Note: the PDK is modified. The flow below ran on IHP SG13G2 with a modified .lib file, in which the cells' delays, pin capacitances and power were randomly rescaled. The results are therefore not those of the original IHP SG13G2. The other PDK files (.lef, .gds, wire RC) are unchanged.

===== src/rtl/vp_pkg.sv =====
// vp_pkg: shared instruction format, opcodes and sequencer states for vp_instr_sequencer
package vp_pkg;
  localparam int INSTR_W = 13;
  localparam int OP_MSB = 12;
  localparam int OP_LSB = 11;
  localparam int REG_MSB = 10;
  localparam int REG_LSB = 9;
  localparam int ADDR_MSB = 8;
  localparam int ADDR_LSB = 0;
  localparam logic [1:0] OP_LOAD = 2'b00;
  localparam logic [1:0] OP_STORE = 2'b01;
  localparam logic [1:0] OP_ADD = 2'b10;
  localparam logic [1:0] OP_MUL = 2'b11;
  typedef enum logic {INIT, RUN} state_t;
endpackage


===== src/rtl/vp_instr_sequencer_if.sv =====
// vp_instr_sequencer_if: host push side and processor issue side of the sequencer
interface vp_instr_sequencer_if import vp_pkg::*; #(parameter int DEPTH = 8);
  localparam int CW = $clog2(DEPTH + 1);
  logic in_valid;
  logic [INSTR_W-1:0] in_instr;
  logic in_ready;
  logic halt;
  logic vp_set;
  logic [INSTR_W-1:0] vp_instr;
  logic vp_issue;
  logic busy;
  logic [CW-1:0] fifo_count;
  modport master(output in_valid, in_instr, halt, input in_ready, vp_set, vp_instr, vp_issue, busy, fifo_count);
  modport slave(input in_valid, in_instr, halt, output in_ready, vp_set, vp_instr, vp_issue, busy, fifo_count);
endinterface


===== src/rtl/vp_instr_fifo.sv =====
// vp_instr_fifo: synchronous instruction FIFO, active-low sync reset flushes pointers and count
module vp_instr_fifo import vp_pkg::*; #(
  parameter int DEPTH = 8
) (
  input  logic clk,
  input  logic reset,
  input  logic push,
  input  logic [INSTR_W-1:0] din,
  input  logic pop,
  output logic [INSTR_W-1:0] dout,
  output logic [$clog2(DEPTH+1)-1:0] count,
  output logic full,
  output logic empty
);
  localparam int AW = $clog2(DEPTH);
  localparam int CW = $clog2(DEPTH + 1);
  logic [INSTR_W-1:0] mem [DEPTH];
  logic [AW-1:0] wptr, rptr;
  logic wr, rd;
  assign full = count == CW'(DEPTH);
  assign empty = count == '0;
  assign wr = push && !full;
  assign rd = pop && !empty;
  assign dout = mem[rptr];
  always_ff @(posedge clk)
    if (wr) mem[wptr] <= din;
  always_ff @(posedge clk) begin
    if (!reset) begin
      wptr <= '0;
      rptr <= '0;
      count <= '0;
    end else begin
      if (wr) wptr <= wptr + 1'b1;
      if (rd) rptr <= rptr + 1'b1;
      count <= count + CW'(wr) - CW'(rd);
    end
  end
endmodule


===== src/rtl/vp_instr_sequencer.sv =====
// vp_instr_sequencer: init pulse, FIFO-buffered issue and MUL stall for vector_processor.
// Defining VP_SEQ_STATS_EN adds saturating issued_count / mul_count outputs.
module vp_instr_sequencer import vp_pkg::*; #(
  parameter int DEPTH = 8,
  parameter int MUL_LAT = 3
) (
  input logic clk,
  input logic reset,
`ifdef VP_SEQ_STATS_EN
  vp_instr_sequencer_if.slave bus,
  output logic [15:0] issued_count,
  output logic [15:0] mul_count
`else
  vp_instr_sequencer_if.slave bus
`endif
);
  localparam int SW = MUL_LAT > 1 ? $clog2(MUL_LAT) : 1;
  localparam logic [0:0] ST_INIT = INIT;
  localparam logic [0:0] ST_RUN = RUN;
  logic [0:0] state;
  logic [SW-1:0] stall;
  logic [INSTR_W-1:0] head;
  logic empty, full, issue;
  assign issue = state == ST_RUN && !empty && !bus.halt && stall == '0;
  assign bus.in_ready = state == ST_RUN && !full;
  assign bus.busy = state == ST_INIT || !empty || stall != '0;
  vp_instr_fifo #(.DEPTH(DEPTH)) u_fifo (
    .clk(clk),
    .reset(reset),
    .push(bus.in_valid && bus.in_ready),
    .din(bus.in_instr),
    .pop(issue),
    .dout(head),
    .count(bus.fifo_count),
    .full(full),
    .empty(empty)
  );
  // INIT lasts two cycles after reset: one with vp_set low-to-high, one with the pulse itself
  always_ff @(posedge clk) begin
    if (!reset) begin
      state <= ST_INIT;
      bus.vp_set <= 1'b0;
      bus.vp_issue <= 1'b0;
      bus.vp_instr <= '0;
      stall <= '0;
    end else begin
      bus.vp_set <= state == ST_INIT && !bus.vp_set;
      if (state == ST_INIT && bus.vp_set) state <= ST_RUN;
      bus.vp_issue <= issue;
      bus.vp_instr <= issue ? head : '0;
      stall <= issue && head[OP_MSB:OP_LSB] == OP_MUL ? SW'(MUL_LAT - 1) :
               stall != '0 ? stall - 1'b1 : stall;
    end
  end
`ifdef VP_SEQ_STATS_EN
  always_ff @(posedge clk) begin
    if (!reset) begin
      issued_count <= '0;
      mul_count <= '0;
    end else if (bus.vp_issue) begin
      if (issued_count != 16'hFFFF) issued_count <= issued_count + 1'b1;
      if (bus.vp_instr[OP_MSB:OP_LSB] == OP_MUL && mul_count != 16'hFFFF) mul_count <= mul_count + 1'b1;
    end
  end
`endif
endmodule


===== src/flat_wrapper.sv =====
// flat-port wrapper written by rule: the top's interface ports become plain ports
module vp_instr_sequencer_flat import vp_pkg::*;
#(
  parameter int DEPTH = 8,
  parameter int MUL_LAT = 3
)
  (clk, reset, bus_in_valid, bus_in_instr, bus_halt, bus_in_ready, bus_vp_set, bus_vp_instr, bus_vp_issue, bus_busy, bus_fifo_count);
  vp_instr_sequencer_if #(.DEPTH(DEPTH)) bus_i ();
  input logic clk;
  input logic reset;
  input wire logic [$bits(bus_i.in_valid)-1:0] bus_in_valid;
  input wire logic [$bits(bus_i.in_instr)-1:0] bus_in_instr;
  input wire logic [$bits(bus_i.halt)-1:0] bus_halt;
  output wire logic [$bits(bus_i.in_ready)-1:0] bus_in_ready;
  output wire logic [$bits(bus_i.vp_set)-1:0] bus_vp_set;
  output wire logic [$bits(bus_i.vp_instr)-1:0] bus_vp_instr;
  output wire logic [$bits(bus_i.vp_issue)-1:0] bus_vp_issue;
  output wire logic [$bits(bus_i.busy)-1:0] bus_busy;
  output wire logic [$bits(bus_i.fifo_count)-1:0] bus_fifo_count;
  assign bus_i.in_valid = bus_in_valid;
  assign bus_i.in_instr = bus_in_instr;
  assign bus_i.halt = bus_halt;
  assign bus_in_ready = bus_i.in_ready;
  assign bus_vp_set = bus_i.vp_set;
  assign bus_vp_instr = bus_i.vp_instr;
  assign bus_vp_issue = bus_i.vp_issue;
  assign bus_busy = bus_i.busy;
  assign bus_fifo_count = bus_i.fifo_count;
  vp_instr_sequencer #(.DEPTH(DEPTH), .MUL_LAT(MUL_LAT)) u_core (.clk(clk), .reset(reset), .bus(bus_i));
endmodule

===== config.mk =====
export PLATFORM = ihp-sg13g2
export DESIGN_NAME = vp_instr_sequencer_flat
export DESIGN_NICKNAME = d
export VERILOG_FILES = /design/src/rtl/vp_pkg.sv /design/src/rtl/vp_instr_sequencer_if.sv /design/src/rtl/vp_instr_fifo.sv /design/src/rtl/vp_instr_sequencer.sv /design/src/flat_wrapper.sv
export SDC_FILE = /design/constraint.sdc
export NUM_CORES = 1
export LEC_CHECK = 0
export BUFFER_PORTS_ARGS = -buffer_cell sg13g2_buf_2
export CORE_UTILIZATION = 50
export DETAILED_ROUTE_END_ITERATION = 12
export LIB_FILES = /design/modified/sg13g2_stdcell_typ_1p20V_25C.lib
export PLACE_DENSITY = 0.7
export SLEW_MARGIN = 10
export SYNTH_ARGS = -nofsm -noshare
export SYNTH_HDL_FRONTEND = slang
export SYNTH_SLANG_ARGS = --single-unit

===== constraint.sdc =====
create_clock -name clk -period 3 [get_ports clk]
set_input_delay 0.15 -clock clk [delete_from_list [all_inputs] [get_ports clk]]
set_output_delay 0.15 -clock clk [all_outputs]
set_load 0.01 [all_outputs]

===== ihp-sg13g2_excerpts/config.mk =====
# Excerpt of ihp-sg13g2/config.mk
# The design's config.mk overrides what is set with ?=.
export DONT_USE_CELLS += \
sg13g2_lgcp_1 \
sg13g2_sighold \
sg13g2_slgcp_1 \
sg13g2_dfrbp_2
export CORE_MARGIN ?= 17.5
export PLACE_DENSITY ?= 0.65
export MIN_ROUTING_LAYER    ?= Metal2
export MAX_ROUTING_LAYER    ?= Metal5

===== ihp-sg13g2_excerpts/tech.lef =====
# Excerpt of ihp-sg13g2/lef/sg13g2_tech.lef
LAYER Metal1
  TYPE ROUTING ;
  DIRECTION HORIZONTAL ;
  PITCH 0.42 ;
  WIDTH 0.16 ;
END Metal1
LAYER Metal2
  TYPE ROUTING ;
  DIRECTION VERTICAL ;
  PITCH 0.48 ;
  WIDTH 0.20 ;
END Metal2
LAYER Metal3
  TYPE ROUTING ;
  DIRECTION HORIZONTAL ;
  PITCH 0.42 ;
  WIDTH 0.20 ;
END Metal3
LAYER Metal4
  TYPE ROUTING ;
  DIRECTION VERTICAL ;
  PITCH 0.48 ;
  WIDTH 0.20 ;
END Metal4
LAYER Metal5
  TYPE ROUTING ;
  DIRECTION HORIZONTAL ;
  PITCH 0.42 ;
  WIDTH 0.20 ;
END Metal5
# Excerpt of ihp-sg13g2/lef/sg13g2_stdcell.lef
SITE CoreSite
  CLASS CORE ;
  SIZE 0.48 BY 3.78 ;
END CoreSite

===== ihp-sg13g2_excerpts/setRC.tcl =====
# Excerpt of ihp-sg13g2/setRC.tcl
# kohm/um and pF/um, for estimates until the routed wires are extracted.
set_layer_rc -layer Metal2 -resistance 2.53519E-03 -capacitance 1.69121E-04
set_layer_rc -layer Metal3 -resistance 1.54329E-03 -capacitance 1.82832E-04
set_layer_rc -layer Metal4 -resistance 6.31424E-04 -capacitance 1.66454E-04
set_layer_rc -layer Metal5 -resistance 6.84051E-04 -capacitance 8.57431E-05
set_wire_rc -signal -resistance 2.07259E-03 -capacitance 1.73072E-04
set_wire_rc -clock -resistance 2.48603E-03 -capacitance 1.44812E-04

===== ihp-sg13g2_excerpts/modified/cells.lib =====
/* modified .lib (not the original values) */
/* An excerpt, not the whole library; the values are the modified ones that the flow read. It holds,
   for a selection of cell families, the type with the most total area after synthesis of run 1. It
   also covers part of the worst setup path after synthesis of run 1. Delay tables are given for
   some arcs of that path, cut to the rows and columns near its slews and loads. Of an arc's
   conditions, only those that set its delay on the path are kept. The other tables are samples, cut
   to their first index points. Everything else is left out. */
/* /design/modified/sg13g2_stdcell_typ_1p20V_25C.lib (modified) */
library (sg13g2_stdcell_typ_1p20V_25C) {
  delay_model : table_lookup;
  capacitive_load_unit (1,pf);
  leakage_power_unit : "1pW";
  time_unit : "1ns";
  voltage_unit : "1V";
  nom_voltage : 1.2;
  power_lut_template (POWER_7x7ds1) {
    variable_1 : input_transition_time;
    variable_2 : total_output_net_capacitance;
  }
  lu_table_template (TIMING_DELAY_7x7ds1) {
    variable_1 : input_net_transition;
    variable_2 : total_output_net_capacitance;
  }
  power_lut_template (passive_POWER_7x1ds1) {
    variable_1 : input_transition_time;
  }
  cell (sg13g2_a21oi_1) {
    area : 9.072;
    cell_leakage_power : 70.9757;
    pin (Y) {
      direction : "output";
      function : "!((A1*A2)+B1)";
    }
    pin (A1) {
      direction : "input";
      capacitance : 0.00259197;
    }
    pin (A2) {
      direction : "input";
      capacitance : 0.00262256;
    }
    pin (B1) {
      direction : "input";
      capacitance : 0.00247533;
    }
  }
  cell (sg13g2_a21oi_2) {
    area : 14.5152;
    pin (Y) {
      direction : "output";
      function : "!((A1*A2)+B1)";
      timing () {
        related_pin : "A1";
        timing_sense : negative_unate;
        timing_type : combinational;
        cell_rise (TIMING_DELAY_7x7ds1) {
          index_1 ("0.0186, 0.0966");
          index_2 ("0.001, 0.0468, 0.078");
          values ( \
            "0.0405547, 0.169594, 0.255552", \
            "0.063933, 0.200348, 0.286743" \
          );
        }
      }
    }
    pin (A1) {
      direction : "input";
      capacitance : 0.00499921;
    }
    pin (A2) {
      direction : "input";
      capacitance : 0.00522904;
    }
    pin (B1) {
      direction : "input";
      capacitance : 0.00485049;
    }
  }
  cell (sg13g2_and2_1) {
    area : 9.072;
    cell_leakage_power : 56.4201;
    pin (X) {
      direction : "output";
      function : "(A*B)";
      timing () {
        related_pin : "A";
        timing_sense : positive_unate;
        timing_type : combinational;
        cell_rise (TIMING_DELAY_7x7ds1) {
          index_1 ("0.0186, 0.0966, 0.174");
          index_2 ("0.001, 0.0234, 0.039");
          values ( \
            "0.0689494, 0.140485, 0.185936", \
            "0.102427, 0.174975, 0.220347", \
            "0.124395, 0.197803, 0.24341" \
          );
        }
      }
    }
    pin (A) {
      direction : "input";
      capacitance : 0.00254256;
    }
    pin (B) {
      direction : "input";
      capacitance : 0.00253612;
    }
  }
  cell (sg13g2_buf_1) {
    area : 7.2576;
    cell_leakage_power : 65.087;
    pin (X) {
      direction : "output";
      function : "A";
    }
    pin (A) {
      direction : "input";
      capacitance : 0.0026029;
    }
  }
  cell (sg13g2_buf_8) {
    area : 23.5872;
    pin (X) {
      direction : "output";
      function : "A";
      timing () {
        related_pin : "A";
        timing_sense : positive_unate;
        timing_type : combinational;
        cell_rise (TIMING_DELAY_7x7ds1) {
          index_1 ("0.0966, 0.174, 0.3294");
          index_2 ("0.001, 0.1872");
          values ( \
            "0.0665117, 0.119063", \
            "0.083976, 0.137922", \
            "0.109229, 0.166344" \
          );
        }
      }
    }
    pin (A) {
      direction : "input";
      capacitance : 0.00985065;
    }
  }
  cell (sg13g2_dfrbpq_1) {
    area : 48.9888;
    cell_leakage_power : 245.048;
    pin (Q) {
      direction : "output";
      function : "IQ";
      timing () {
        related_pin : "CLK";
        timing_sense : non_unate;
        timing_type : rising_edge;
        cell_rise (TIMING_DELAY_7x7ds1) {
          index_1 ("0.0186, 0.0966");
          index_2 ("0.001, 0.0234, 0.039");
          values ( \
            "0.112545, 0.15952, 0.190708", \
            "0.139596, 0.186985, 0.218256" \
          );
        }
      }
    }
    pin (CLK) {
      direction : "input";
      capacitance : 0.00271429;
      internal_power () {
        rise_power (passive_POWER_7x1ds1) {
          index_1 ("0.0186, 0.0966");
          values ( \
            "0.00751182, 0.00724914" \
          );
        }
      }
    }
    pin (D) {
      direction : "input";
      capacitance : 0.00139123;
    }
    pin (RESET_B) {
      direction : "input";
      capacitance : 0.00498493;
    }
    ff (IQ,IQN) {
      clear : "RESET_B'";
      clocked_on : "CLK";
      next_state : "D";
    }
  }
  cell (sg13g2_inv_1) {
    area : 5.4432;
    cell_leakage_power : 40.9521;
    pin (Y) {
      direction : "output";
      function : "!(A)";
      timing () {
        related_pin : "A";
        timing_sense : negative_unate;
        timing_type : combinational;
        cell_rise (TIMING_DELAY_7x7ds1) {
          index_1 ("0.0186, 0.0966, 0.174");
          index_2 ("0.001, 0.0234, 0.039");
          values ( \
            "0.0152179, 0.0628237, 0.0948214", \
            "0.0294767, 0.0942605, 0.127533", \
            "0.0365999, 0.119162, 0.156315" \
          );
        }
      }
    }
    pin (A) {
      direction : "input";
      capacitance : 0.00318287;
    }
  }
  cell (sg13g2_mux2_1) {
    area : 18.144;
    cell_leakage_power : 96.0722;
    pin (X) {
      direction : "output";
      function : "(!S*A0)+(S*A1)";
      timing () {
        related_pin : "S";
        timing_sense : negative_unate;
        timing_type : combinational;
        when : "(A0 * !A1)";
        cell_fall (TIMING_DELAY_7x7ds1) {
          index_1 ("0.0186, 0.0966");
          index_2 ("0.001, 0.0234, 0.039");
          values ( \
            "0.187119, 0.276323, 0.325095", \
            "0.232189, 0.321296, 0.370232" \
          );
        }
      }
      internal_power () {
        related_pin : "S";
        rise_power (POWER_7x7ds1) {
          index_1 ("0.0186, 0.0966");
          index_2 ("0.001, 0.0234");
          values ( \
            "0.00599067, 0.00624186", \
            "0.00593038, 0.00616884" \
          );
        }
      }
    }
    pin (A0) {
      direction : "input";
      capacitance : 0.00278055;
    }
    pin (A1) {
      direction : "input";
      capacitance : 0.00288461;
    }
    pin (S) {
      direction : "input";
      capacitance : 0.00505031;
    }
  }
  cell (sg13g2_nand2b_2) {
    area : 14.5152;
    pin (Y) {
      direction : "output";
      function : "!(!A_N*B)";
      timing () {
        related_pin : "B";
        timing_sense : negative_unate;
        timing_type : combinational;
        cell_fall (TIMING_DELAY_7x7ds1) {
          index_1 ("0.0966, 0.174, 0.3294");
          index_2 ("0.001, 0.0468");
          values ( \
            "0.0412661, 0.14482", \
            "0.0512069, 0.175317", \
            "0.0646979, 0.223297" \
          );
        }
      }
    }
    pin (A_N) {
      direction : "input";
      capacitance : 0.00261762;
    }
    pin (B) {
      direction : "input";
      capacitance : 0.00668264;
    }
  }
  cell (sg13g2_nand3_1) {
    area : 9.072;
    cell_leakage_power : 40.105;
    pin (Y) {
      direction : "output";
      function : "!(A*B*C)";
    }
    pin (A) {
      direction : "input";
      capacitance : 0.00342693;
    }
    pin (B) {
      direction : "input";
      capacitance : 0.00358129;
    }
    pin (C) {
      direction : "input";
      capacitance : 0.00354521;
    }
  }
  cell (sg13g2_nor2_1) {
    area : 7.2576;
    cell_leakage_power : 38.1448;
    pin (Y) {
      direction : "output";
      function : "!(A+B)";
      internal_power () {
        related_pin : "B";
        rise_power (POWER_7x7ds1) {
          index_1 ("0.0186, 0.0966, 0.174");
          index_2 ("0.001, 0.0234");
          values ( \
            "0.00272673, 0.00323673", \
            "0.0026249, 0.00292754", \
            "0.002813, 0.00290054" \
          );
        }
      }
    }
    pin (A) {
      direction : "input";
      capacitance : 0.00282783;
    }
    pin (B) {
      direction : "input";
      capacitance : 0.00271473;
    }
  }
  cell (sg13g2_nor3_2) {
    area : 16.3296;
    pin (Y) {
      direction : "output";
      function : "!(A+B+C)";
      timing () {
        related_pin : "C";
        timing_sense : negative_unate;
        timing_type : combinational;
        cell_rise (TIMING_DELAY_7x7ds1) {
          index_1 ("0.0186, 0.0966, 0.174");
          index_2 ("0.001, 0.0468, 0.078");
          values ( \
            "0.043983, 0.24085, 0.371221", \
            "0.066051, 0.268697, 0.39975", \
            "0.0796015, 0.297776, 0.428774" \
          );
        }
      }
    }
    pin (A) {
      direction : "input";
      capacitance : 0.00535651;
    }
    pin (B) {
      direction : "input";
      capacitance : 0.00534917;
    }
    pin (C) {
      direction : "input";
      capacitance : 0.00518182;
    }
  }
  cell (sg13g2_o21ai_1) {
    area : 9.072;
    cell_leakage_power : 70.9184;
    pin (Y) {
      direction : "output";
      function : "!((A1+A2)*B1)";
      timing () {
        related_pin : "A1";
        timing_sense : negative_unate;
        timing_type : combinational;
        cell_rise (TIMING_DELAY_7x7ds1) {
          index_1 ("0.0186, 0.0966");
          index_2 ("0.001, 0.0234, 0.039");
          values ( \
            "0.0721888, 0.241517, 0.357463", \
            "0.102976, 0.276515, 0.392766" \
          );
        }
      }
    }
    pin (A1) {
      direction : "input";
      capacitance : 0.00421444;
    }
    pin (A2) {
      direction : "input";
      capacitance : 0.00417575;
    }
    pin (B1) {
      direction : "input";
      capacitance : 0.00401204;
    }
  }
  cell (sg13g2_or2_1) {
    area : 9.072;
    cell_leakage_power : 74.6817;
    pin (X) {
      direction : "output";
      function : "(A+B)";
      timing () {
        related_pin : "A";
        timing_sense : positive_unate;
        timing_type : combinational;
        cell_rise (TIMING_DELAY_7x7ds1) {
          index_1 ("0.0186, 0.0966, 0.174");
          index_2 ("0.001, 0.0234, 0.039");
          values ( \
            "0.0698947, 0.151703, 0.20556", \
            "0.115978, 0.198435, 0.252357", \
            "0.145696, 0.229231, 0.283103" \
          );
        }
      }
    }
    pin (A) {
      direction : "input";
      capacitance : 0.00251812;
    }
    pin (B) {
      direction : "input";
      capacitance : 0.00234306;
    }
  }
  cell (sg13g2_tiehi) {
    area : 7.2576;
    cell_leakage_power : 25.5491;
    pin (L_HI) {
      direction : "output";
      function : "1";
    }
  }
  cell (sg13g2_xnor2_1) {
    area : 14.5152;
    cell_leakage_power : 149.971;
    pin (Y) {
      direction : "output";
      function : "!(A^B)";
      timing () {
        related_pin : "A";
        timing_sense : non_unate;
        timing_type : combinational;
        cell_rise (TIMING_DELAY_7x7ds1) {
          index_1 ("0.0186, 0.0966, 0.174");
          index_2 ("0.001, 0.0234, 0.039");
          values ( \
            "0.0402531, 0.137947, 0.204497", \
            "0.060634, 0.161751, 0.22857", \
            "0.0732949, 0.182312, 0.249708" \
          );
        }
      }
    }
    pin (A) {
      direction : "input";
      capacitance : 0.00567801;
    }
    pin (B) {
      direction : "input";
      capacitance : 0.00513919;
    }
  }
}

The following results are with the modified .lib, not the original.
The excerpt's cells in the synthesized netlist of run 1
{"lib_cell": "dfrbpq_1", "n": 135, "total_area_um2": 6613.5}
{"lib_cell": "mux2_1", "n": 107, "total_area_um2": 1941.4}
{"lib_cell": "nor2_1", "n": 27, "total_area_um2": 196.0}
{"lib_cell": "a21oi_1", "n": 16, "total_area_um2": 145.2}
{"lib_cell": "buf_1", "n": 20, "total_area_um2": 145.2}
{"lib_cell": "buf_8", "n": 6, "total_area_um2": 141.5}
{"lib_cell": "nand3_1", "n": 8, "total_area_um2": 72.6}
{"lib_cell": "and2_1", "n": 6, "total_area_um2": 54.4}
{"lib_cell": "nor3_2", "n": 3, "total_area_um2": 49.0}
{"lib_cell": "inv_1", "n": 8, "total_area_um2": 43.5}
{"lib_cell": "xnor2_1", "n": 3, "total_area_um2": 43.5}
{"lib_cell": "or2_1", "n": 3, "total_area_um2": 27.2}
{"lib_cell": "a21oi_2", "n": 1, "total_area_um2": 14.5}
{"lib_cell": "nand2b_2", "n": 1, "total_area_um2": 14.5}
{"lib_cell": "o21ai_1", "n": 1, "total_area_um2": 9.1}
{"lib_cell": "tiehi", "n": 1, "total_area_um2": 7.3}
{"lib_cell": "types not in the excerpt (19)", "n": 77, "total_area_um2": 1583.9}
{"lib_cell": "all cells", "n": 423, "total_area_um2": 11102.2}

Slew, load and delay along the worst setup path after synthesis of run 1
OpenSTA, ideal clock, no wires.
{"block": "synth_path_start", "kind": "reg-to-reg", "launch_clk_at_ns": 0.0000}
{"lib_cell": "dfrbpq_1", "arc": "CLK to Q", "edge_in_out": "rise to rise", "in_slew_ns": 0.0000, "fanout": 8, "load_cap_pF": 0.0310, "arc_delay_ns": 0.1682}
{"lib_cell": "nor2_1", "arc": "B to Y", "edge_in_out": "rise to fall", "in_slew_ns": 0.0962, "fanout": 3, "load_cap_pF": 0.0103, "arc_delay_ns": 0.0710}
{"lib_cell": "a21oi_2", "arc": "A1 to Y", "edge_in_out": "fall to rise", "in_slew_ns": 0.0502, "fanout": 6, "load_cap_pF": 0.0244, "arc_delay_ns": 0.1176}
{"lib_cell": "nand2b_2", "arc": "B to Y", "edge_in_out": "rise to fall", "in_slew_ns": 0.1218, "fanout": 5, "load_cap_pF": 0.0200, "arc_delay_ns": 0.0903}
{"lib_cell": "nor3_2", "arc": "C to Y", "edge_in_out": "fall to rise", "in_slew_ns": 0.0734, "fanout": 4, "load_cap_pF": 0.0253, "arc_delay_ns": 0.1661}
{"lib_cell": "buf_8", "arc": "A to X", "edge_in_out": "rise to rise", "in_slew_ns": 0.1857, "fanout": 10, "load_cap_pF": 0.0510, "arc_delay_ns": 0.1004}
{"lib_cell": "mux2_1", "arc": "S to X", "edge_in_out": "rise to fall", "in_slew_ns": 0.0322, "fanout": 1, "load_cap_pF": 0.0014, "arc_delay_ns": 0.1966}
{"block": "synth_path_end", "arrival_ns": 0.9102, "required_ns": 2.9094, "slack_ns": 1.9992}

The following results are with the modified .lib, not the original.
==> impl.org, run 1 <==
** Clock tree
- CTS built an H-tree with a depth of 5.
- Once the clock tree was built, the setup fixing pass inserted 0 buffers.
- Clk sinks :: 135
- Count of hold-fix buffers inserted at cts :: 0
- Count of instances resized after the clock tree is built :: 0
- Clock transition at the registers of the reported paths :: roughly 20 ps
- Clk Latency, worst-skew pair :: 260 ps
- Counting along the longest clock path gives a buffer depth of 3.
- TritonCTS clock tree :: done
- In this run the clock root is driven by a buf_8.
- TritonCTS created between 40 and 50 clock buffers.

** Timing
- Actual slew at the worst max-slew pin :: between 400 and 500 ps
- Final number of setup-violating endpoints :: 0
- Number of max-fanout violations in the final report :: 1
- The final critical path takes up between 50% and 60% of the cycle.
- Adding up every negative setup slack in the final design gives 0 ps.
- Headroom to the max-slew limit came out at between 80% and 90%.
- Final worst-path setup slack :: between 1000 and 1500 ps
- Between clock sinks in the finished design, the worst skew comes to about 8.8 ps.
- RSZ-0062 raised after global routing :: false
- The final number of max-transition violations came to 0.
- Maximum achievable frequency :: 655 MHz
- Worst hold slack :: ~49 ps
- Final critical-path required period :: 1530 ps
- The final hold violation count was 0.

** Finish
- Nets :: 646
- FILL cells :: a little under 1,000
- With fillers left out, the area of the finished cells amounts to between 0.01 and 0.015 mm².
- Once layout is complete, the cells apart from fillers number approximately 630.
- Share of post-route cells with drive strength above 1 :: approximately 16%
- The number of antenna diodes in the final layout is 0.
- Cells fill between 60 and 70% of the core in the end.
- Synth-to-layout area growth :: 22.8%

** GRT
- Tot GR Track Use :: 7.20%
- The total overflow left after global routing is 0.
- Largest net degree at the start of global routing :: 17
- The first global-routing pass estimated ~27 mm of wire.
- Antenna violations before repair :: 0
- The via count of the first global-routing pass is roughly 3,900.

** Placement
- HPWL after DPL :: around 12 mm
- Prior to clock tree synthesis, the placed netlist has a worst setup slack of 1470 ps.
- Inst Count DP :: between 500 and 600
- Input and output buffers added on the ports amount to 37.
- The congestion estimate from routability-driven global placement came to 0.451.
- Once placement finished, the instance area stood at 0.0121 mm².

** Routing
- For this block, the initial DRC count from the detailed router was 174.
- Via-to-Cell Ratio :: ~5.7
- The count of nets left with antenna violations once routing finished came out at 0.
- The final route contains roughly 3,600 vias.
- Dividing the detail-routed wire length by the instance count gives between 20 and 30 µm.
- In the routed design, unresolved DRC markers number 0.
- Number of optimization iterations in the first detailed-route pass :: 4
- Summed over all layers, the routed wires come to ~17 mm.

** Die
- Starting Density :: 50.8%
- After floorplanning, the core was sized to cover ~0.022 mm².
- Die width :: between 150 and 200 µm
- In this run the count of I/O pins placed on the die edge is 38.
- The flow inserted 0 tap cells.
- Measured along the y axis, the die boundary spans between 150 and 200 µm.
- Total Die Area :: 0.0339 mm²
- Cell Rows :: 39

** Worst setup path
- Endpoint type of the worst setup path :: flip-flop
- CP max FO :: 8
- STA classifies the critical path startpoint as a flip-flop.
- The most critical setup path has its endpoint at u_core.u_fifo.mem[1][10]$_DFFE_PP_.
- Launch instance of the worst register-to-register path :: u_core.u_fifo.count[1]$_SDFF_PN0_
- The worst setup path is of the flip-flop to flip-flop kind.
- WP data required :: 3170 ps
- The setup check on the worst reg-to-reg path leaves a slack of about 1500 ps.
- Number of cells traversed by the worst register-to-register path :: 6
- Worst EP arrival :: 1700 ps
- Capturing point of the worst reg2reg path :: u_core.u_fifo.mem[1][10]$_DFFE_PP_
- The critical path starts at u_core.u_fifo.count[1]$_SDFF_PN0_.

** Job
- Number of maximum-capacitance constraint violations :: 0

** Pwr
- For this design the ratio of total power to cell area is 289 mW/mm².
- Summing internal, switching and leakage power gives 3.95 mW.
- Across the VDD grid, the largest voltage drop is between 2 and 3 mV.
- Summed over all cells, the static leakage comes to about 280 nW.

** Status
- Status :: complete, but fails checks
- The final reports fail on max-fanout violations.

** Hold path
- Worst min-delay path class :: input port to flip-flop
- Launch instance of the worst min-delay path :: reset

** Logic synthesis
- Number of different library cells in the post-synthesis netlist :: 35
- Number of instances in the synthesized netlist :: about 420
- Summed instance area of the synthesized netlist :: 0.0111 mm²
- Sequential cells were found to cover between 50% and 60% of the synthesized design area.
- Counting flops and latches in the post-synthesis netlist gives around 140.
- Synth warnings :: 1
- Avg Inst Size Synth :: roughly 26 µm²
## layer usage
layer / GRT usage [%] / up-vias / routed length [µm] / part of all wire, %
Metal1: - / 1924 / - / -
Metal4: 0.0930 / 0 / 264 / 1.5
Metal5: 0 / - / 0 / 0
Metal3: 10.8 / 46 / 7200 / 41
Metal2: 18.8 / 1636 / 9930 / 57
## synth_stat cells (all sizes together)
| cell | count | area (µm²) |
|---|---|---|
| xnor2 | 3 | 43.5 |
| mux4 | 25 | 953 |
| a22oi | 2 | 21.7 |
| nor2 | 27 | 196 |
| dfrbpq | 135 | 6610 |
| o21ai | 1 | 9.07 |
| nand3b | 1 | 12.7 |
| inv | 8 | 43.5 |
| a21o | 1 | 12.7 |
| nand4 | 4 | 43.5 |
| and2 | 6 | 54.4 |
| or2 | 3 | 27.2 |
| nor3 | 5 | 67.1 |
| tiehi | 1 | 7.26 |
| nand2b | 5 | 50.8 |
| nand2 | 6 | 47.2 |
| a21oi | 17 | 160 |
| or3 | 1 | 12.7 |
| and4 | 1 | 14.5 |
| nand3 | 8 | 72.6 |
| buf | 38 | 501 |
| mux2 | 107 | 1940 |
| nor2b | 13 | 122 |
| xor2 | 3 | 43.5 |
| nor4 | 2 | 32.7 |
## power by group
| part | internal, mW | switching (mW) |
|---|---|---|
| clock | 1.25 | 0.684 |
| combinational | 0.113 | 0.0946 |
| sequential | 1.77 | 0.0408 |
| total | 3.13 | 0.820 |
## critical path, stage by stage, from the launching register on
cell and delay, ps:
dfrbpq_1 180, nor2_1 90, a21oi_2 150, and2_1 170, nand3_1 390, buf_1 220
mux2_1 240
## cells by family after synthesis
family | share of synthesized area, %
XOR/XNOR | 0.784
other | 0.0654
buffers and inverters | 4.90
AO/OA/AOI/OAI | 1.83
multiplexers | 26.1
flip-flops | 59.6
AND/OR/NAND/NOR | 6.78
## worst min path at each step
stage	to	slack (ps)	cells past startpoint
after detailed placement	u_core.stall[0]$_SDFFE_PP0P_	210	1
after floorplan	u_core.stall[0]$_SDFFE_PP0P_	190	1
after CTS	u_core.bus.vp_set$_SDFF_PN0_	30	2
final	u_core.bus.vp_instr[11]$_SDFF_PN0_	50	2
after global routing	u_core.bus.vp_set$_SDFF_PN0_	10	2
after global placement	u_core.stall[0]$_SDFFE_PP0P_	200	1
## layout by cell type, fill, tap and decap left out
cell type / count
a21o_1: 1
nor4_1: 1
nand4_1: 4
or2_1: 3
buf_1: 22
a21oi_1: 16
tiehi: 135
dfrbpq_1: 135
and4_1: 1
xor2_1: 3
nand2_2: 1
nor2b_1: 12
buf_8: 33
a22oi_1: 2
buf_16: 16
nand3b_1: 1
a21oi_2: 1
nor2_1: 27
mux4_1: 25
inv_1: 8
nand2b_2: 1
nand2b_1: 4
nor3_2: 3
o21ai_1: 1
mux2_1: 107
nor3_1: 2
nor4_2: 1
xnor2_1: 3
nand3_1: 8
nand2_1: 5
or3_1: 1
and2_1: 6
buf_2: 44
nor2b_2: 1
## sequential cells by signal, summed over array words and instances (netlist names), named ones only
name / count
u_core.bus.vp_instr: 13
u_core.state: 1
u_core.stall: 2
u_core.bus.vp_set: 1
u_core.u_fifo.count: 4
u_core.u_fifo.wptr: 3
u_core.u_fifo.rptr: 3
u_core.u_fifo.mem: 104
u_core.bus.vp_issue: 1
## final cells by class
cell class,instances,area (µm²),share of cell area [%]
Inverter,8,43.5,0.319
Sequential cell,135,6610,48.5
Multi-Input combinational cell,241,3940,28.9
Tie cell,135,980,7.18
Clock buffer,56,1570,11.5
Timing Repair Buffer,59,495,3.63
No activity file was read; power rests on OpenSTA's default activity.
==> run 2, diff against run 1 <==
==> constraint.sdc (replaced) <==
create_clock -name clk -period 1.5 [get_ports clk]
set_input_delay 0.075 -clock clk [delete_from_list [all_inputs] [get_ports clk]]
set_output_delay 0.075 -clock clk [all_outputs]
set_load 0.01 [all_outputs]
The following results are with the modified .lib, not the original.
==> impl.org, run 2 (synthesis results as in run 1) <==
** Routing
- The routed length on Metal4 came to 286 µm (+8.3%).
- Number of optimization iterations in the first detailed-route pass :: 6 (+2)
- Total via count after detailed routing :: 3,626 (+0.55%)
- The via density per instance was 5.60 (-1.6%).
- Top routing layer used :: Metal5
- The wire length after detailed routing came to 17.3 mm (-0.31%).
- The total DRC errors in the routed layout was 0 (unchanged).
- Antenna Nets Post-Route :: 0 (unchanged)
- The number of DRC markers after the initial detailed-route iteration is 152 (-13%).
- The Metal3 wirelength from detailed routing is 7.53 mm (+4.5%).
- Detailed-routing wirelength on Metal2 :: 9.52 mm (-4.1%)
- Routed wire length per instance :: 26.8 µm (-2.5%)

** Die
- Die width :: 184 µm (unchanged)
- Die Ht :: 184 µm (unchanged)
- The core area came to 0.0219 mm² (unchanged).
- Starting Density :: 50.8% (unchanged)
- The floorplan die area is 0.0339 mm² (unchanged).
- Tap cell count :: 0 (unchanged)
- The number of placement rows is 39 (unchanged).
- The top-level port count came to 38 (unchanged).

** Timing
- The setup total negative slack came to 0 ps (unchanged).
- Final critical-path required period :: 1290 ps (-237 ps)
- The final number of max-transition violations was 0 (unchanged).
- The measured slew at the worst slew-check pin came to 246 ps (-233 ps).
- Maximum achievable frequency :: 775 MHz (+18%)
- The number of max-fanout violations in the final report came to 1 (unchanged).
- Relative max-transition margin :: 90.2% (+9.3 points)
- Clock skew after layout :: 4.99 ps (-3.82 ps)
- Number of hold violations in the final report :: 0 (unchanged)
- The count of final setup violators was 0 (unchanged).
- Setup repair after global routing left no endpoint under its margin.
- The fraction of the cycle the final worst path needs was 86.1% (+35 points).
- Worst hold slack :: 51.2 ps (+1.86 ps)

** Finish
- The number of nets in the final layout is 660 (+2.2%).
- The flip-flop count of the largest register, all copies and words added came to 104 (unchanged).
- Leaving out fill and tap cells, the most frequent cells in the layout are dfrbpq_1, tiehi, mux2_1, buf_2, buf_8.
- Register name with the most flops :: u_core.u_fifo.mem
- Ant. Diodes :: 0 (unchanged)
- Final design area excluding fillers :: 0.0138 mm² (+0.89%)
- Synth-to-layout area growth :: 23.9%
- Registers with the highest flip-flop counts :: u_core.u_fifo.mem (104), u_core.bus.vp_instr (13), u_core.u_fifo.count (4)
- The fraction of layout cells with a size suffix above 1 is 16.5% (+0.58 points).

** Clock tree
- Clk sinks :: 135 (unchanged)
- The level count of the clock H-tree came to 5 (unchanged).
- Worst-case clock buffer depth :: 3 (unchanged)
- The number of buffers added by the clock tree synthesis step came to 49 (unchanged).
- TritonCTS built the clock tree.
- Root buf cell :: buf_8
- Count of instances resized after the clock tree is built :: 0 (unchanged)
- The clock insertion delay at the later pin of the skew report came to 260 ps (about the same).
- The clock-pin transition on the worst setup and hold timing paths was 20 ps (about the same).

** Status
- Status :: complete, but fails checks
- Failing checks :: max-fanout violations

** Placement
- Placer Congestion :: 0.451 (+0.11%)
- The count of buffers from port buffering came to 37 (unchanged).
- Placed standard-cell area :: 0.0122 mm² (+0.87%)
- The sum of net half-perimeters after detailed placement was 12.4 mm (+3.5%).

** Worst setup path
- Launch point of the critical path :: u_core.u_fifo.count[1]$_SDFF_PN0_
- Delay of the slowest cell on the worst path :: 230 ps (-160 ps)
- The critical path goes through nor2_1 > a21oi_2 > nand3_1 > nand2b_1 > buf_1 > mux2_1.
- Endpoint type of the worst setup path :: flip-flop
- STA classifies the critical path startpoint as a flip-flop.
- The worst setup path is of the flip-flop to flip-flop kind.
- The required time of the critical path came to 1670 ps (-1500 ps).
- The worst register-to-register path begins at u_core.u_fifo.count[1]$_SDFF_PN0_.
- The peak fanout along the critical path came to 8 (unchanged).
- Worst EP arrival :: 1460 ps (-240 ps)
- Crit-path slowest cell :: mux2_1

** GRT
- The via count of the first global-routing pass came to 4,009 (+3.4%).
- The global-route wire length before repair was 27.6 mm (+1.7%).
- The initial antenna violation count came to 0 (unchanged).
- Grt total ovfl :: 0 (unchanged)
- Largest net degree at the start of global routing :: 17 (unchanged)
- The overall routing resource usage is 7.33% (+0.13 points).

** Job
- The max-capacitance violation count is 0 (unchanged).

** Hold path
- Launch instance of the worst min-delay path :: bus_halt
- Worst min-delay path class :: input port to flip-flop

** Pwr
- The power consumption is 7.91 mW (+100%).
- The leakage power of the design was 278 nW (-1.5%).
- Areal power density over the cells :: 575 mW/mm² (+99%)
- The worst supply voltage drop on vdd was 11.7 mV (+320%).
run 2: cell types whose count changed in the layout (fill, tap and decap cells not counted), sizes merged:
cell | before | now
dlygate4sd3 | 0 | 1
buf | 115 | 128
run 2: worst paths after layout:
path                                            end  slack, ps  cells after the start
setup / recovery  u_core.u_fifo.mem[3][2]$_DFFE_PP_        210                      6
hold / removal                            flip-flop         50                      4
setup reg to reg  u_core.u_fifo.mem[3][2]$_DFFE_PP_        210                      6
hold reg to reg        u_core.stall[0]$_SDFFE_PP0P_        210                      1
run 2: per-stage QoR:
step / instances / utilization, % / setup slack, ps
after floorplan: 557 / - / 499
after global routing: 648 / 62.9 / 103
after global placement: 591 / 55.7 / 288
final: 648 / 62.9 / 209
after CTS: 648 / 62.9 / 191
after detailed placement: 591 / 55.7 / 225
run 2: critical path: cells and delay by family, from the launching register on:
| family | cells | cell delay, ps |
|---|---|---|
| mux | 1 | 230 |
| compound gates | 1 | 160 |
| flops | 1 | 180 |
| simple gates | 3 | 450 |
| buf+inv | 1 | 170 |
run 2: where the power goes:
group	switching, mW	total, mW	internal, mW
Combinational	0.195	0.423	0.228
Clock	1.38	3.87	2.49
Sequential	0.0807	3.61	3.53
Total	1.66	7.91	6.26
run 2: cell type report:
class | instances | area (µm²)
Tie cell | 135 | 980
Inverter | 8 | 43.5
Timing Repair Buffer | 73 | 617
Multi-Input combinational cell | 241 | 3940
Sequential cell | 135 | 6610
Fill cell | 1009 | 8110
Clock buffer | 56 | 1570
run 2: layer usage:
metal,GRT usage [%],up-vias
Metal5,0,-
Metal2,18.4,1625
Metal4,0.133,4
Metal3,11.6,50
Metal1,-,1947
run 2: what timing repair did:
action / 4_1_cts / 5_1_grt
hold buffers: 1 / 0
hold endpoints to repair: 3 / 0
setup buffers: 0 / 0
==> run 3, diff against run 2 <==
--- a/config.mk
+++ b/config.mk
@@ -9,7 +9,7 @@
 export CORE_UTILIZATION = 50
 export DETAILED_ROUTE_END_ITERATION = 12
 export LIB_FILES = /design/modified/sg13g2_stdcell_typ_1p20V_25C.lib
-export PLACE_DENSITY = 0.7
+export PLACE_DENSITY = 0.81
 export SLEW_MARGIN = 10
 export SYNTH_ARGS = -nofsm -noshare
 export SYNTH_HDL_FRONTEND = slang
The following results are with the modified .lib, not the original.
==> impl.org, run 3 (synthesis results as in run 1) <==
** Status
- Status :: complete, but fails checks
- The final reports fail on max-fanout violations.

** Clock tree
- Number of levels the H-tree was split into :: 5 (unchanged)
- The tree is rooted in a buf_8.
- Worst-case clock buffer depth :: 3 (unchanged)
- The total number of clock tree sinks was 135 (unchanged).
- The clock-pin transition on the worst setup and hold timing paths was 20 ps (about the same).
- Post-CTS repair timing setup buffer count :: 0 (unchanged)
- Clk Latency, worst-skew pair :: 260 ps (about the same)
- TritonCTS buffer count :: 49 (unchanged)
- TritonCTS clock tree :: done

** Routing
- The wire length after detailed routing is 18.2 mm (+5.1%).
- The total DRC errors in the routed layout came to 0 (unchanged).
- Wire length on Metal3 :: 7.53 mm (about the same)
- The average wire per standard cell came to 28.1 µm (+5.1%).
- The remaining antenna violation count after routing was 0 (unchanged).
- Number of violations reported at the end of detailed-routing iteration 0 :: 178 (+17%)
- Via-to-Cell Ratio :: 5.76 (+2.9%)
- The routed length on Metal4 is 354 µm (+24%).
- The via total after detailed routing came to 3,732 (+2.9%).
- The first-pass detailed-route iteration total is 4 (-2).
- Detailed-routing wirelength on Metal2 :: 10.3 mm (+8.6%)
- Top routing layer used :: Metal5

** Worst setup path
- The arrival time of data at the critical path endpoint is 1460 ps (about the same).
- Nature of the critical path startpoint :: flip-flop
- The largest incremental delay on the critical path came to 320 ps (+90 ps).
- The reg-to-reg setup timing slack is 210 ps (about the same).
- The worst setup path is of the flip-flop to flip-flop kind.
- Launch instance of the worst register-to-register path :: u_core.u_fifo.count[1]$_SDFF_PN0_
- The path depth of the worst reg2reg path came to 6 (unchanged).
- The peak fanout along the critical path was 8 (unchanged).
- STA classifies the critical path endpoint as a flip-flop.
- Destination of the critical timing path :: u_core.u_fifo.mem[5][1]$_DFFE_PP_
- Capturing point of the worst reg2reg path :: u_core.u_fifo.mem[5][1]$_DFFE_PP_
- Crit-path slowest cell :: nand3_1
- The required time of the critical path came to 1670 ps (about the same).
- The signal on the critical path passes through nor2_1 > a21oi_2 > and2_1 > nand3_1 > buf_2 > mux2_1.
- Launch point of the critical path :: u_core.u_fifo.count[1]$_SDFF_PN0_

** Timing
- RSZ-0062 raised after global routing :: false
- The setup total negative slack was 0 ps (unchanged).
- The fraction of the cycle the final worst path needs came to 86.1% (about the same).
- Final critical-path required period :: 1290 ps (+0.638 ps)
- Clock skew after layout :: 4.92 ps (-0.0742 ps)
- The count of final setup violators came to 0 (unchanged).
- The max-slew headroom at the worst pin is 85.7% (-4.5 points).
- The maximum clock frequency was 774 MHz (about the same).
- Actual slew at the worst max-slew pin :: 358 ps (+113 ps)
- Number of max-fanout violations in the final report :: 1 (unchanged)
- The final number of max-transition violations was 0 (unchanged).
- The final hold violation count was 0 (unchanged).

** Die
- The number of placement rows was 39 (unchanged).
- The x dimension of the die was 184 µm (unchanged).
- The core area is 0.0219 mm² (unchanged).
- The top-level port count is 38 (unchanged).
- The floorplan die area was 0.0339 mm² (unchanged).
- The tap cell instance count is 0 (unchanged).
- The effective utilization at floorplan was 50.8% (unchanged).
- Die Ht :: 184 µm (unchanged)

** Pwr
- The leakage power of the design was 280 nW (+0.65%).
- The power per cell area was 575 mW/mm² (about the same).
- The worst supply voltage drop on vdd is 7.05 mV (-40%).

** GRT
- Global-route wire length before repair :: 28.9 mm (+4.5%)
- The overall routing resource usage came to 7.61% (+0.27 points).
- The via count of the first global-routing pass is 4,147 (+3.4%).
- The maximum number of pins on one net before global-route repair was 17 (unchanged).
- Grt total ovfl :: 0 (unchanged)
- Antenna violations before repair :: 0 (unchanged)

** Placement
- The count of buffers from port buffering was 37 (unchanged).
- The sum of net half-perimeters after detailed placement came to 12.8 mm (+3.6%).
- Inst Count DP :: 591 (unchanged)
- The global placer's final weighted congestion is 0.453 (+0.31%).

** Finish
- The flip-flop count of the largest register, all copies and words added came to 104 (unchanged).
- In the final layout, the registers with the most flip-flops are u_core.u_fifo.mem (104), u_core.bus.vp_instr (13), u_core.u_fifo.count (4).
- Nets :: 660 (unchanged)
- FILL cells :: 992 (-1.7%)
- Post-route insts no fill :: 648 (unchanged)
- Ant. Diodes :: 0 (unchanged)
- Synth-to-layout area growth :: 24.0% (about the same)
- The fraction of layout cells with a size suffix above 1 is 16.8% (+0.31 points).
- More flip-flops sit in one register than any other, and that register is u_core.u_fifo.mem.
- Most frequent cells in the layout :: dfrbpq_1, tiehi, mux2_1, buf_2, buf_8

** Job
- The max-capacitance violation count came to 0 (unchanged).

** Hold path
- Worst min-delay path class :: input port to flip-flop
run 3: cell types whose count changed in the layout (fill, tap and decap cells not counted):
| cell | change |
|---|---|
| buf_1 | -2 |
| buf_2 | +2 |
run 3: what timing repair did:
item	4_1_cts	5_1_grt
resized for setup	0	0
hold buffers	1	0
endpoints found under the hold margin	3	0
run 3: cell type report:
class	count	area, µm²	share of cell area (%)
tie cells	135	980	7.12
clock buffers	56	1570	11.4
repair buffers	73	621	4.51
multi-input cells	241	3940	28.6
inverters	8	43.5	0.316
flip-flops and latches	135	6610	48.1
run 3: metrics by stage:
stage	area [µm²]	setup WS, ps	utilization (%)	hold WS [ps]	total power [mW]
2_1_floorplan	12100	499	-	152	3.95
3_3_place_gp	12200	270	55.7	200	4.05
3_5_place_dp	12200	239	55.7	209	4.06
4_1_cts	13800	227	62.9	36.9	7.94
5_1_grt	13800	97.8	62.9	33.5	8.19
6_report	13800	209	62.9	56.7	7.91
run 3: how the worst min path moves through the flow:
stage          cells after the start  slack (ps)                         start                                 to
2_1_floorplan                      2         150                         reset  u_core.u_fifo.count[3]$_SDFF_PN0_
3_3_place_gp                       1         200  u_core.stall[0]$_SDFFE_PP0P_       u_core.stall[0]$_SDFFE_PP0P_
3_5_place_dp                       1         210  u_core.stall[0]$_SDFFE_PP0P_       u_core.stall[0]$_SDFFE_PP0P_
4_1_cts                            2          40               bus_in_instr[7]  u_core.u_fifo.mem[0][7]$_DFFE_PP_
5_1_grt                            2          30               bus_in_instr[7]  u_core.u_fifo.mem[0][7]$_DFFE_PP_
6_report                           2          60               bus_in_instr[7]  u_core.u_fifo.mem[0][7]$_DFFE_PP_
run 3: routing by layer:
layer	vias up	GRT usage (%)
Metal4	2	0.239
Metal5	-	0
Metal1	1949	-
Metal3	74	11.4
Metal2	1707	19.8
run 3: critical path, delay by kind of cell, from the launching register on:
family	cells	cell delay [ps]
and+or+nand+nor	3	570
muxes	1	190
DFF	1	180
buffers and inverters	1	160
AOI/OAI and AO/OA	1	90
run 3: where the power goes:
group	internal (mW)	total (mW)	switching (mW)
combinational	0.229	0.434	0.205
sequential	3.53	3.63	0.0929
clock	2.49	3.85	1.36
